### config.mk
export PLATFORM = ihp-sg13g2
export DESIGN_NAME = prod_accum_flat
export DESIGN_NICKNAME = d
export VERILOG_FILES = /design/src/rtl/prod_accum_if.sv /design/src/rtl/prod_accum.sv /design/src/flat_wrapper.sv
export SDC_FILE = /design/constraint.sdc
export NUM_CORES = 1
export LEC_CHECK = 0
export ABC_CLOCK_PERIOD_IN_PS = 6200
export BUFFER_PORTS_ARGS = -buffer_cell sg13g2_buf_2
export CAP_MARGIN = 10
export CORE_MARGIN = 20
export CORE_UTILIZATION = 50
export CTS_CLUSTER_DIAMETER = 100
export CTS_CLUSTER_SIZE = 8
export DETAILED_ROUTE_END_ITERATION = 8
export GPL_ROUTABILITY_DRIVEN = 0
export PLACE_DENSITY = 0.71
export SYNTH_ARGS = -nofsm -noshare
export SYNTH_HDL_FRONTEND = slang
export SYNTH_SLANG_ARGS = --single-unit
### constraint.sdc
create_clock -name clk -period 6.2 [get_ports clk]
set_clock_uncertainty 0.05 [all_clocks]
set_input_delay 1.55 -clock clk [delete_from_list [all_inputs] [get_ports clk]]
set_output_delay 1.55 -clock clk [all_outputs]
set_load 0.05 [all_outputs]
### src/rtl/prod_accum_if.sv
// Handshake bundle between the product source, prod_accum and the result consumer.
// The slave modport is the accumulator's view; the master modport drives it.
interface prod_accum_if #(
    parameter int PROD_W = 32,
    parameter int ACC_W  = 40
);
    logic              in_valid;
    logic              in_ready;
    logic [PROD_W-1:0] in_prod;
    logic              in_last;
    logic              out_valid;
    logic              out_ready;
    logic [ACC_W-1:0]  out_acc;
    logic [15:0]       out_cnt;
    logic              out_ovf;

    modport slave (
        input  in_valid, in_prod, in_last, out_ready,
        output in_ready, out_valid, out_acc, out_cnt, out_ovf
    );

    modport master (
        output in_valid, in_prod, in_last, out_ready,
        input  in_ready, out_valid, out_acc, out_cnt, out_ovf
    );
endinterface

### src/rtl/prod_accum.sv
// Frame accumulator for unsigned products: sums up to LEN products (or until in_last)
// and holds one result per frame. Define PROD_ACCUM_SAT_EN for a saturating accumulator.
module prod_accum #(
    parameter int PROD_W = 32,
    parameter int ACC_W  = 40,
    parameter int LEN    = 16
) (
    input  logic           clk,
    input  logic           rst,
    prod_accum_if.slave    bus
);
    typedef enum logic [1:0] {IDLE, ACCUM, DONE} state_t;

    state_t             state_q, state_d;
    logic [ACC_W-1:0]   acc_q, acc_d;
    logic [15:0]        cnt_q, cnt_d;
    logic               ovf_q, ovf_d;
    logic               in_ready_int;
    logic               in_xfer;
    logic [ACC_W:0]     sum;
    logic [16:0]        cnt_inc;

    function automatic logic [ACC_W-1:0] zext(input logic [PROD_W-1:0] p);
        logic [ACC_W-1:0] r;
        r = '0;
        r[PROD_W-1:0] = p;
        return r;
    endfunction

    // Top bit of the result is the overflow flag for this add.
    function automatic logic [ACC_W:0] add_acc(input logic [ACC_W-1:0] a,
                                               input logic [PROD_W-1:0] p);
        logic [ACC_W:0] s;
        s = {1'b0, a} + {1'b0, zext(p)};
`ifdef PROD_ACCUM_SAT_EN
        if (s[ACC_W] || (&a))
            s = {1'b1, {ACC_W{1'b1}}};
`endif
        return s;
    endfunction

    assign in_ready_int  = (state_q != DONE) && !rst;
    assign in_xfer       = bus.in_valid && in_ready_int;
    assign bus.in_ready  = in_ready_int;
    assign bus.out_valid = (state_q == DONE);
    assign bus.out_acc   = acc_q;
    assign bus.out_cnt   = cnt_q;
    assign bus.out_ovf   = ovf_q;

    always_comb begin
        state_d = state_q;
        acc_d   = acc_q;
        cnt_d   = cnt_q;
        ovf_d   = ovf_q;
        sum     = add_acc(acc_q, bus.in_prod);
        cnt_inc = {1'b0, cnt_q} + 17'd1;
        unique case (state_q)
            IDLE: begin
                if (in_xfer) begin
                    acc_d = zext(bus.in_prod);
                    cnt_d = 16'd1;
                    ovf_d = 1'b0;
                    if (LEN == 1 || bus.in_last)
                        state_d = DONE;
                    else
                        state_d = ACCUM;
                end
            end
            ACCUM: begin
                if (in_xfer) begin
                    acc_d = sum[ACC_W-1:0];
                    cnt_d = cnt_inc[15:0];
                    ovf_d = ovf_q | sum[ACC_W];
                    if (cnt_inc == 17'(LEN) || bus.in_last)
                        state_d = DONE;
                end
            end
            DONE: begin
                // Result is held until the consumer takes it, then the frame state is cleared.
                if (bus.out_ready) begin
                    state_d = IDLE;
                    acc_d   = '0;
                    cnt_d   = '0;
                    ovf_d   = 1'b0;
                end
            end
            default: state_d = IDLE;
        endcase
    end

    always_ff @(posedge clk) begin
        if (rst) begin
            state_q <= IDLE;
            acc_q   <= '0;
            cnt_q   <= '0;
            ovf_q   <= 1'b0;
        end else begin
            state_q <= state_d;
            acc_q   <= acc_d;
            cnt_q   <= cnt_d;
            ovf_q   <= ovf_d;
        end
    end
endmodule

### src/flat_wrapper.sv
// flat-port wrapper written by rule: the top's interface ports become plain ports
module prod_accum_flat 
#(
    parameter int PROD_W = 32,
    parameter int ACC_W  = 40,
    parameter int LEN    = 16
)
  (clk, rst, bus_in_valid, bus_in_prod, bus_in_last, bus_out_ready, bus_in_ready, bus_out_valid, bus_out_acc, bus_out_cnt, bus_out_ovf);
  prod_accum_if #(.PROD_W(PROD_W), .ACC_W(ACC_W)) bus_i ();
  input  logic clk;
  input  logic rst;
  input wire logic [$bits(bus_i.in_valid)-1:0] bus_in_valid;
  input wire logic [$bits(bus_i.in_prod)-1:0] bus_in_prod;
  input wire logic [$bits(bus_i.in_last)-1:0] bus_in_last;
  input wire logic [$bits(bus_i.out_ready)-1:0] bus_out_ready;
  output wire logic [$bits(bus_i.in_ready)-1:0] bus_in_ready;
  output wire logic [$bits(bus_i.out_valid)-1:0] bus_out_valid;
  output wire logic [$bits(bus_i.out_acc)-1:0] bus_out_acc;
  output wire logic [$bits(bus_i.out_cnt)-1:0] bus_out_cnt;
  output wire logic [$bits(bus_i.out_ovf)-1:0] bus_out_ovf;
  assign bus_i.in_valid = bus_in_valid;
  assign bus_i.in_prod = bus_in_prod;
  assign bus_i.in_last = bus_in_last;
  assign bus_i.out_ready = bus_out_ready;
  assign bus_in_ready = bus_i.in_ready;
  assign bus_out_valid = bus_i.out_valid;
  assign bus_out_acc = bus_i.out_acc;
  assign bus_out_cnt = bus_i.out_cnt;
  assign bus_out_ovf = bus_i.out_ovf;
  prod_accum #(.PROD_W(PROD_W), .ACC_W(ACC_W), .LEN(LEN)) u_core (.clk(clk), .rst(rst), .bus(bus_i));
endmodule
# After elaboration in Yosys (flattened, before gate mapping)
# Index checks and enable logic that the tools add are counted.
# totals
register_bits	59
inputBits	37
out_inout_bits	59
word_cells	41
# op_classes
addsub	2
n_eq_ne	8
mux	18
n_bitwise	1
reduce_logical	8
# op_table
op	n
40-bit 2-to-1 mux	3
40-bit one-hot mux with 3 select lines	1
16-bit 2-to-1 mux	3
16-bit one-hot mux with 3 select lines	1
40-bit by 32-bit adder with 41-bit output	1
16-bit by 1-bit adder with 17-bit output (second input constant)	1
17-bit by 5-bit == test with 1-bit output (second input constant)	1
2-bit 2-to-1 mux	5
4-bit AND reduction	2
2-bit by 1-bit != test with 1-bit output (second input constant)	3
2-bit one-hot mux with 3 select lines	1
2-bit != test (second input constant)	2
1-bit 2-to-1 mux	3
1-bit one-hot mux with 3 select lines	1
3-bit nonzero test	1
2-bit by 1-bit == test with 1-bit output (second input constant)	1
2-bit == test (second input constant)	1
1-bit logical AND	2
2-bit logical NOT	1
1-bit logical NOT	1
1-bit logical OR	1
1-bit OR	1

# Longest topological paths before layout
# Gate-level depths: netlist (run 1).
# depth
word_depth	6
mapped_depth	14
ltp_nobuf	10

# Worst setup path after synthesis (run 1)
# Ideal clock, no wire load.
# synth_path
path_kind	input to output
start	input port rst
end	output port bus_in_ready
arrival_time_ps	2131
t_required_ps	4600
slack_ps	2469
stages	3
n_path_buf	2
cell_sequence	buf_1 > buf_1 > nor2_1
# synth_via
elab_chain_len	2
# synth_lines
element	line_no	text
start, declared	flat_wrapper.sv:11	input logic rst;
1-bit logical NOT	prod_accum.sv:42	assign in_ready_int = (state_q != DONE) && !rst;
1-bit logical AND	prod_accum.sv:42	
end, declared	flat_wrapper.sv:16	output wire logic [$bits(bus_i.in_ready)-1:0] bus_in_ready;
# Every way passes these cells.

# Worst setup path after layout (run 1)
# layout_path
start	input port bus_in_prod[12]
end	register u_core.acc_q[39] (netlist: u_core.bus.out_acc[39])
# layout_via
elab_chain_len	3
# layout_lines
element	line_no	text
start, declared	flat_wrapper.sv:13	input wire logic [$bits(bus_i.in_prod)-1:0] bus_in_prod;
40-bit by 32-bit adder with 41-bit output	prod_accum.sv:34	s = {1'b0, a} + {1'b0, zext(p)};
40-bit 2-to-1 mux	prod_accum.sv:70	if (in_xfer) begin
40-bit one-hot mux with 3 select lines	prod_accum.sv:57	unique case (state_q)
end signal, assigned	prod_accum.sv:94	acc_q <= '0;
end signal, assigned	prod_accum.sv:99	acc_q <= acc_d;
end, declared	prod_accum.sv:15	logic [ACC_W-1:0] acc_q, acc_d;
# Every way passes these cells. The select of a mux whose other input is x is not followed.
# A chain may end at the register's enable or synchronous reset.

==> results of run 1 <==
-- cells by family (layout without fill, tap and decap cells) --
kind of cell / after synthesis / in the layout / synth area share, %
buf+inv: 121 / 204 / 8.58
compound gates: 239 / 239 / 23.4
xor+xnor: 28 / 28 / 3.96
other cells: 1 / 59 / 0.0707
mux: 33 / 33 / 5.84
flops: 59 / 59 / 28.2
simple gates: 354 / 354 / 29.9
-- stage by stage --
stage          utilization (%)  instances  cell area, um^2  hold WS [ns]  worst slack [ns]
4_1_cts                   60.0        976            12000         0.289              2.70
2_1_floorplan                -        893            10700         0.385              2.47
5_1_grt                   60.0        976            12000         0.312              2.53
6_report                  60.0        976            12000         0.291              2.70
3_3_place_gp              56.1        954            11200         0.284              2.48
3_5_place_dp              56.1        954            11200         0.281              2.40
-- where the power goes --
part / switching [uW] / internal, uW
clock: 152 / 388
sequential: 16.9 / 537
combinational: 140 / 79.5
total: 309 / 1000
-- area by class of cell --
| class | instances | area [um^2] | share of cell area (%) |
|---|---|---|---|
| inverter | 40 | 218 | 1.81 |
| multi-input combinational | 654 | 6480 | 54.0 |
| clock inverter | 5 | 27.2 | 0.227 |
| sequential | 59 | 2890 | 24.1 |
| tie | 59 | 428 | 3.57 |
| clock buffer | 17 | 749 | 6.25 |
| timing repair buffer | 142 | 1200 | 10.0 |
-- synth_stat cells (all sizes together) (3+ instances only) --
library cell | count | area share [%]
xor2 | 14 | 2.0
nand3b | 5 | 0.62
mux2 | 33 | 5.8
inv | 40 | 2.1
a21o | 19 | 2.4
and3 | 11 | 1.4
and4 | 7 | 0.99
nor4 | 12 | 1.4
nand4 | 9 | 0.96
nor3 | 28 | 2.5
nand2b | 17 | 1.5
a21oi | 71 | 6.4
a22oi | 41 | 4.3
a221oi | 15 | 2.1
nand3 | 30 | 2.7
dfrbpq | 59 | 28
o21ai | 93 | 8.2
buf | 81 | 6.5
nor2b | 7 | 0.62
and2 | 34 | 3.0
nor2 | 93 | 6.6
nand2 | 79 | 5.6
or3 | 3 | 0.37
or2 | 18 | 1.6
xnor2 | 14 | 2.0
-- registers in the layout, summed over array words and instances (netlist names) --
register,flops
u_core.bus.out_acc,40
u_core.state_q,2
u_core.bus.out_ovf,1
u_core.bus.out_cnt,16
-- worst max-delay path: cells and delay by family --
kind	cells	cell delay [ns]
buf+inv	2	0.20
compound gates	4	0.91
simple gates	5	0.79
mux	1	0.16
-- worst paths after layout --
check	start	to	slack (ns)	cells past startpoint
setup / recovery	bus_in_prod[12]	u_core.bus.out_acc[39]	2.70	12
hold / removal	u_core.bus.out_cnt[11]	u_core.bus.out_cnt[11]	0.29	2
setup reg to reg	u_core.bus.out_acc[1]	u_core.bus.out_acc[39]	3.83	10
hold reg to reg	u_core.bus.out_cnt[11]	u_core.bus.out_cnt[11]	0.29	2
-- metal layers --
layer / part of all wire [%] / GRT usage (%)
Metal2: 52 / 22.6
Metal3: 44 / 14.6
Metal4: 3.7 / 0
Metal5: 0.053 / 0
==> flow_metrics.py, run 1 <==
metrics = {
    "status": {
        "status": "finished with violations",
        "violations": "max-fanout violations",
    },
    "route": {
        "wl_per_cell_um": 23.2,
        "detail-route-antenna-nets": 0,
        "drt_iter0_drc": 248,
        "drt-metal2-wl_um": 11800,
        "avgViaCountPerCell": 6.22,
        "first_pass_iters": 4,
        "metal3_length_um": 10100,
        "drc_errors": 0,
        "num_vias": 6067,
        "wl_metal4_um": 833,
        "drt_wl_total_um": 22700,
    },
    "die": {
        "rows": 37,
        "die-width_um": 183,
        "die_area_um2": 33600,
        "n_tap_cell": 0,
        "initial_utilization_pct": 51.3,
        "coreArea_um2": 20000,
        "die_h_um": 183,
        "io_pins": 96,
    },
    "sta": {
        "rsz0062_at_grt": "no",
        "fin_setup_tns_ns": 0,
        "setup_viol": 0,
        "max-slew-margin-rel_pct": 82.2,
        "hold_viol_final": 0,
        "period_minus_slack_ns": 3.50,
        "drv_slew": 0,
        "worst_pin_slew_ns": 0.445,
        "fmax_mhz": 286,
        "drv_fanout": 1,
        "timing.final.crit_share_pct": 56.4,
    },
    "synth": {
        "synthCells": 835,
        "yosysWarnings": 1,
        "syn_area_per_cell_um2": 12.3,
        "synth_flop_cell": "dfrbpq_1",
        "synth_cell_types": 35,
        "ys_ff_latch": 59,
        "synth_area_um2": 10300,
        "ys_seq_area_share_pct": 28.2,
    },
    "global_routing": {
        "track_usage_pct": 9.07,
        "grt_max_degree": 17,
        "grt_overflow": 0,
        "grt_pass1_wl_um": 36000,
        "antenna_found_initial": 0,
        "grt_pass1_vias": 5807,
    },
    "clock_network": {
        "cts.sinks": 59,
        "cts_inserted_buffers": 17,
        "postCtsSetupBuffers": 0,
        "cts_resized": 0,
        "cts.path.max_buffers": 2,
        "insertion_delay_ns": 0.29,
        "htree_num_levels": 4,
        "cts_tree": "built",
        "postCtsHoldBufs": 0,
        "cts.clk_slew.worst_paths_ns": 0.03,
        "clock-root-buffer": "buf_8",
    },
    "cells_and_area": {
        "final_common_cell": "buf_2",
        "final_cell_mix": "buf_2 (95), o21ai_1 (93), nor2_1 (92), nand2_1 (79), a21oi_1 (69)",
        "fillCellCount": 1200,
        "fin_nets": 1010,
        "n_antenna_cell": 0,
        "area_delta_synth_final_pct": 16.9,
        "drive_gt1_share_pct": 12.1,
    },
    "power_and_ir_drop": {
        "p_leak_uw": 0.545,
        "powerDensity_nw_per_um2": 109,
        "power_uw": 1310,
        "peakVddDrop_mv": 2.71,
    },
    "worst_setup_path": {
        "worstPathRequired_ns": 6.32,
        "crit_arrival_ns": 3.62,
        "cpMaxStageDelayCell": "o21ai_1",
        "worst-path-max-fanout": 8,
        "slowest_delay_ns": 0.34,
        "crit_path_frequent_cell": "o21ai_1",
        "endpoint_kind": "register",
        "worstSetupPathType": "in2reg",
        "crit_path_start_kind": "primary input",
        "crit_chain": "buf_2, buf_1, or2_1, and4_1, nand3_1, nor3_2, a221oi_1, o21ai_1, o21ai_1, a21oi_2, and3_1, mux2_1",
    },
    "place": {
        "detailed_place_hpwl_um": 17800,
        "io_buffers": 95,
    },
    "job": {
        "maxCapViolCount": 0,
    },
    "worst_hold_path": {
        "hp-class": "reg2reg",
    },
}
Note: power is estimated with default switching activity, not from simulation.
==> inputs of run 2 (changes only) <==
- ABC_CLOCK_PERIOD_IN_PS: 6200 -> 3500
- clock period: 6.2 -> 3.5 ns (I/O delays scaled with it)
==> run 2 against run 1 <==
Compared with the run above:
- the flow still finishes with violations (max-fanout violations)
- non-clock buffer count is 3 lower
- worst setup slack worse by 2.0 ns
- highest routed layer is now Metal4
- count of clock-buffer cells in the layout is the same
- hold slack worse by 0.015 ns
- routed wire length increased by 0.45%
- cell count decreased by 0.31%
- power grew 77%
- sequential power increased by 77%
- sequential share of layout area is essentially flat
- die area unchanged
- via count fell by 0.71%
- clock power up 78%
==> flow_metrics.py, run 2 (synthesized netlist as in run 1, its figures left out) <==
metrics = {
    "route": {
        "wl_per_cell_um": 23.4,
        "drt_iter0_drc": 305,
        "drc_errors": 0,
        "avgViaCountPerCell": 6.19,
        "num_vias": 6024,
        "first_pass_iters": 5,
        "detail-route-antenna-nets": 0,
        "wl_metal4_um": 791,
        "drt_wl_total_um": 22800,
        "metal3_length_um": 10200,
        "drt-metal2-wl_um": 11800,
    },
    "job": {
        "maxCapViolCount": 0,
    },
    "sta": {
        "period_minus_slack_ns": 2.76,
        "fin_setup_tns_ns": 0,
        "fmax_mhz": 362,
        "worst_pin_slew_ns": 0.461,
        "drv_slew": 0,
        "hold_viol_final": 0,
        "setup_viol": 0,
        "max-slew-margin-rel_pct": 81.6,
        "rsz0062_at_grt": "no",
        "drv_fanout": 1,
        "timing.final.crit_share_pct": 79.0,
    },
    "global_routing": {
        "antenna_found_initial": 0,
        "track_usage_pct": 9.16,
        "grt_pass1_wl_um": 36300,
        "grt_max_degree": 17,
        "grt_pass1_vias": 5814,
        "grt_overflow": 0,
    },
    "cells_and_area": {
        "fin_nets": 1007,
        "largest_reg_flops": 40,
        "final_common_cell": "buf_2",
        "area_delta_synth_final_pct": 16.7,
        "final_cell_mix": "buf_2 (96), o21ai_1 (93), nor2_1 (92), nand2_1 (79), a21oi_1 (69)",
        "drive_gt1_share_pct": 12.2,
        "final_cell_area_um2": 12000,
        "n_antenna_cell": 0,
        "final_cells": 973,
    },
    "clock_network": {
        "cts.sinks": 59,
        "cts_tree": "built",
        "postCtsHoldBufs": 0,
        "cts.path.max_buffers": 2,
        "cts_inserted_buffers": 17,
        "postCtsSetupBuffers": 0,
        "cts_resized": 0,
        "cts.clk_slew.worst_paths_ns": 0.03,
        "clock-root-buffer": "buf_8",
        "htree_num_levels": 4,
        "insertion_delay_ns": 0.29,
    },
    "status": {
        "status": "finished with violations",
        "violations": "max-fanout violations",
    },
    "die": {
        "initial_utilization_pct": 51.3,
        "die_area_um2": 33600,
        "die-width_um": 183,
        "coreArea_um2": 20000,
        "die_h_um": 183,
        "rows": 37,
        "io_pins": 96,
        "n_tap_cell": 0,
    },
    "place": {
        "io_buffers": 95,
        "placed_cells": 951,
        "place_area_um2": 11200,
        "detailed_place_hpwl_um": 17600,
    },
    "power_and_ir_drop": {
        "powerDensity_nw_per_um2": 194,
        "peakVddDrop_mv": 3.19,
        "p_leak_uw": 0.553,
    },
    "worst_setup_path": {
        "crit_path_start_kind": "primary input",
        "cpMaxStageDelayCell": "a221oi_1",
        "slowest_delay_ns": 0.41,
        "crit_family": "compound AO/OA/AOI/OAI gates",
        "critical_path_buf_inv_count": 1,
        "worstSetupPathType": "in2reg",
        "crit_chain": "buf_2, a22oi_1, or2_1, o21ai_1, a21o_2, a221oi_1, o21ai_1, o21ai_1, and2_1, mux2_1, nor4_1",
        "worstPathRequired_ns": 3.60,
        "crit_arrival_ns": 2.86,
        "endpoint_kind": "register",
        "crit_path_frequent_cell": "o21ai_1",
        "worst-path-max-fanout": 6,
    },
    "worst_hold_path": {
        "hp-class": "reg2reg",
    },
}
run 2: cell types whose count changed in the layout (fill, tap and decap cells not counted):
cell / before / now
buf_2: 95 / 96
buf_1: 47 / 43
run 2: final timing paths:
check	from	end	slack, ns	cells past startpoint
min	u_core.bus.out_acc[25]	u_core.bus.out_acc[25]	0.28	2
max	bus_in_prod[1]	u_core.bus.out_acc[29]	0.74	11
max reg2reg	u_core.bus.out_acc[11]	u_core.bus.out_acc[39]	1.12	11
min reg2reg	u_core.bus.out_acc[25]	u_core.bus.out_acc[25]	0.28	2
run 2: final cells by class:
class / instances / area, um^2
fillers: 1162 / 8030
multi-input cells: 654 / 6480
flip-flops and latches: 59 / 2890
repair buffers: 139 / 1180
clock buffers: 17 / 749
tie cells: 59 / 428
inverters: 40 / 218
clock inverters: 5 / 27.2
run 2: metrics by stage:
stage,hold WS (ns),setup WS (ns),total power (uW),util [%]
global route,0.298,0.499,2420,59.9
CTS,0.275,0.758,2340,59.9
finish,0.275,0.735,2330,59.9
floorplan,0.385,0.919,1280,-
detailed placement,0.267,0.466,1370,56.0
global placement,0.269,0.502,1370,56.0
run 2: metal layers:
layer	vias up	GRT usage (%)	share of wire (%)
Metal5	-	0	0
Metal3	133	14.4	45
Metal2	2737	23.2	52
Metal4	0	0.0807	3.5
Metal1	3154	-	-
run 2: report_power, final:
part           total, uW  internal [uW]  switching, uW
Combinational        390            141            249
Sequential           980            951           29.7
Clock                960            686            273
run 2: worst register-to-register path, stage by stage (launching register included):
cell      delay (ns)
dfrbpq_1        0.21
buf_1           0.14
nor2_1          0.09
nor4_2          0.21
nand3_1         0.17
nor3_2          0.13
a221oi_1        0.23
o21ai_1         0.35
o21ai_1         0.15
a21oi_2         0.18
and3_1          0.20
mux2_1          0.16
==> inputs of run 3 (changes only) <==
- ABC_CLOCK_PERIOD_IN_PS: 3500 -> 2800
- clock period: 3.5 -> 2.8 ns (I/O delays scaled with it)
==> run 3 against run 2 <==
Compared with the run above:
- the run still ends with max-fanout violations unresolved
- largest power group unchanged
- via count is 1.2% lower
- routed wire length is 1.9% lower
- worst setup slack worse by 0.33 ns
- register-to-register slack worse by 0.47 ns
- global-route usage is 0.16 points lower
- critical path type unchanged
- clock power is 25% higher
- highest routed layer is now Metal5
- critical path depth stayed put
- critical endpoint is now u_core.bus.out_acc[39]
==> flow_metrics.py, run 3 (synthesized netlist as in run 1, its figures left out) <==
metrics = {
    "status": {
        "status": "finished with violations",
        "violations": "max-fanout violations",
    },
    "worst_setup_path": {
        "r2r-start": "u_core.bus.out_acc[12]",
        "crit_path_start_kind": "primary input",
        "crit_arrival_ns": 2.52,
        "critical_path_buf_inv_count": 1,
        "reg2reg_depth": 10,
        "slowest_delay_ns": 0.32,
        "worst-path-max-fanout": 8,
        "crit_chain": "buf_2, and2_1, nor4_2, nand3_1, nor3_2, a221oi_1, o21ai_1, o21ai_1, a21oi_2, and3_1, mux2_1",
        "crit_start": "bus_in_prod[11]",
        "cpMaxStageDelayCell": "o21ai_1",
        "crit_family": "compound AO/OA/AOI/OAI gates",
        "worstSetupPathType": "in2reg",
        "path_depth": 11,
        "crit_path_frequent_cell": "o21ai_1",
        "worstPathRequired_ns": 2.93,
        "endpoint_kind": "register",
    },
    "cells_and_area": {
        "fin_nets": 1013,
        "fillCellCount": 1149,
        "n_antenna_cell": 0,
        "final_cell_mix": "buf_2 (99), o21ai_1 (93), nor2_1 (92), nand2_1 (79), a21oi_1 (69)",
        "area_delta_synth_final_pct": 17.2,
        "largest_reg_flops": 40,
        "drive_gt1_share_pct": 12.5,
        "final_common_cell": "buf_2",
    },
    "route": {
        "num_vias": 5952,
        "wl_metal4_um": 599,
        "drt_iter0_drc": 354,
        "drt_wl_total_um": 22300,
        "metal3_length_um": 10100,
        "detail-route-antenna-nets": 0,
        "avgViaCountPerCell": 6.08,
        "drt-metal2-wl_um": 11600,
        "first_pass_iters": 5,
        "wl_per_cell_um": 22.8,
        "drc_errors": 0,
    },
    "clock_network": {
        "cts_resized": 0,
        "htree_num_levels": 4,
        "postCtsHoldBufs": 0,
        "cts.path.max_buffers": 2,
        "postCtsSetupBuffers": 0,
        "clock-root-buffer": "buf_8",
        "insertion_delay_ns": 0.30,
        "cts.sinks": 59,
        "cts.clk_slew.worst_paths_ns": 0.03,
        "cts_inserted_buffers": 17,
        "cts_tree": "built",
    },
    "sta": {
        "timing.final.crit_share_pct": 85.5,
        "period_minus_slack_ns": 2.39,
        "worst_pin_slew_ns": 0.389,
        "hold_viol_final": 0,
        "setup_viol": 0,
        "fmax_mhz": 418,
        "fin_setup_tns_ns": 0,
        "drv_fanout": 1,
        "layout_setup_ws_ns": 0.406,
        "rsz0062_at_grt": "no",
        "max-slew-margin-rel_pct": 84.5,
        "drv_slew": 0,
    },
    "global_routing": {
        "use_metal4_pct": 0,
        "grt_pass1_vias": 5762,
        "grt_max_degree": 17,
        "track_usage_pct": 9.00,
        "grt_use_metal3_pct": 14.4,
        "gr-max-usage-layer": "Metal2",
        "use_metal2_pct": 22.5,
        "grt_overflow": 0,
        "antenna_found_initial": 0,
        "grt_pass1_wl_um": 35500,
    },
    "place": {
        "io_buffers": 95,
        "dp_slack_ns": 0.0963,
        "detailed_place_hpwl_um": 17400,
    },
    "power_and_ir_drop": {
        "powerDensity_nw_per_um2": 242,
        "p_leak_uw": 0.554,
        "peakVddDrop_mv": 11.3,
    },
    "worst_hold_path": {
        "min-delay-start": "u_core.bus.out_acc[25]",
        "hp-class": "reg2reg",
        "worstHoldPathCells": 2,
    },
    "die": {
        "io_pins": 96,
        "n_tap_cell": 0,
        "die-width_um": 183,
        "rows": 37,
        "coreArea_um2": 20000,
        "die_h_um": 183,
        "die_area_um2": 33600,
        "initial_utilization_pct": 51.3,
    },
    "job": {
        "maxCapViolCount": 0,
    },
}
==> run 3: changes by cell type in the layout (fill, tap and decap cells not counted) <==
cell   change
buf_1      +3
buf_2      +3
==> run 3: where the power goes <==
part | internal, uW | switching [uW]
registers | 1190 | 37.1
logic | 178 | 310
clock network | 859 | 338
total | 2230 | 685
==> run 3: worst min-delay path: stages, from the launching register on <==
cell and delay [ns]:
dfrbpq_1 0.19, nand2_1 0.04, a21oi_1 0.06
==> run 3: area by class of cell <==
cell class	instances	area (um^2)	share of cell area [%]
Clock buffer	17	749	6.23
Clock inverter	5	27.2	0.226
Inverter	40	218	1.81
Multi-Input combinational cell	654	6480	53.9
Sequential cell	59	2890	24.0
Tie cell	59	428	3.56
Timing Repair Buffer	145	1230	10.2
==> run 3: worst paths after layout <==
path         slack [ns]                     end
min reg2reg        0.28  u_core.bus.out_acc[25]
max                0.41  u_core.bus.out_acc[39]
min                0.28  u_core.bus.out_acc[25]
max reg2reg        0.65  u_core.bus.out_acc[39]
==> run 3: stage by stage <==
stage          utilization, %  cells  total power (uW)  instance area (um^2)  hold slack (ns)
4_1_cts                  60.1    979              2920                 12000            0.281
3_5_place_dp             56.2    957              1720                 11300            0.273
2_1_floorplan               -    893              1600                 10700            0.385
5_1_grt                  60.1    979              3020                 12000            0.311
6_report                 60.1    979              2910                 12000            0.279
3_3_place_gp             56.2    957              1720                 11300            0.273
==> run 3: per-layer routing <==
metal / up-vias / part of all wire (%)
Metal1: 3168 / -
Metal2: 2663 / 52
Metal3: 118 / 45
Metal4: 3 / 2.7
Metal5: - / 0.049
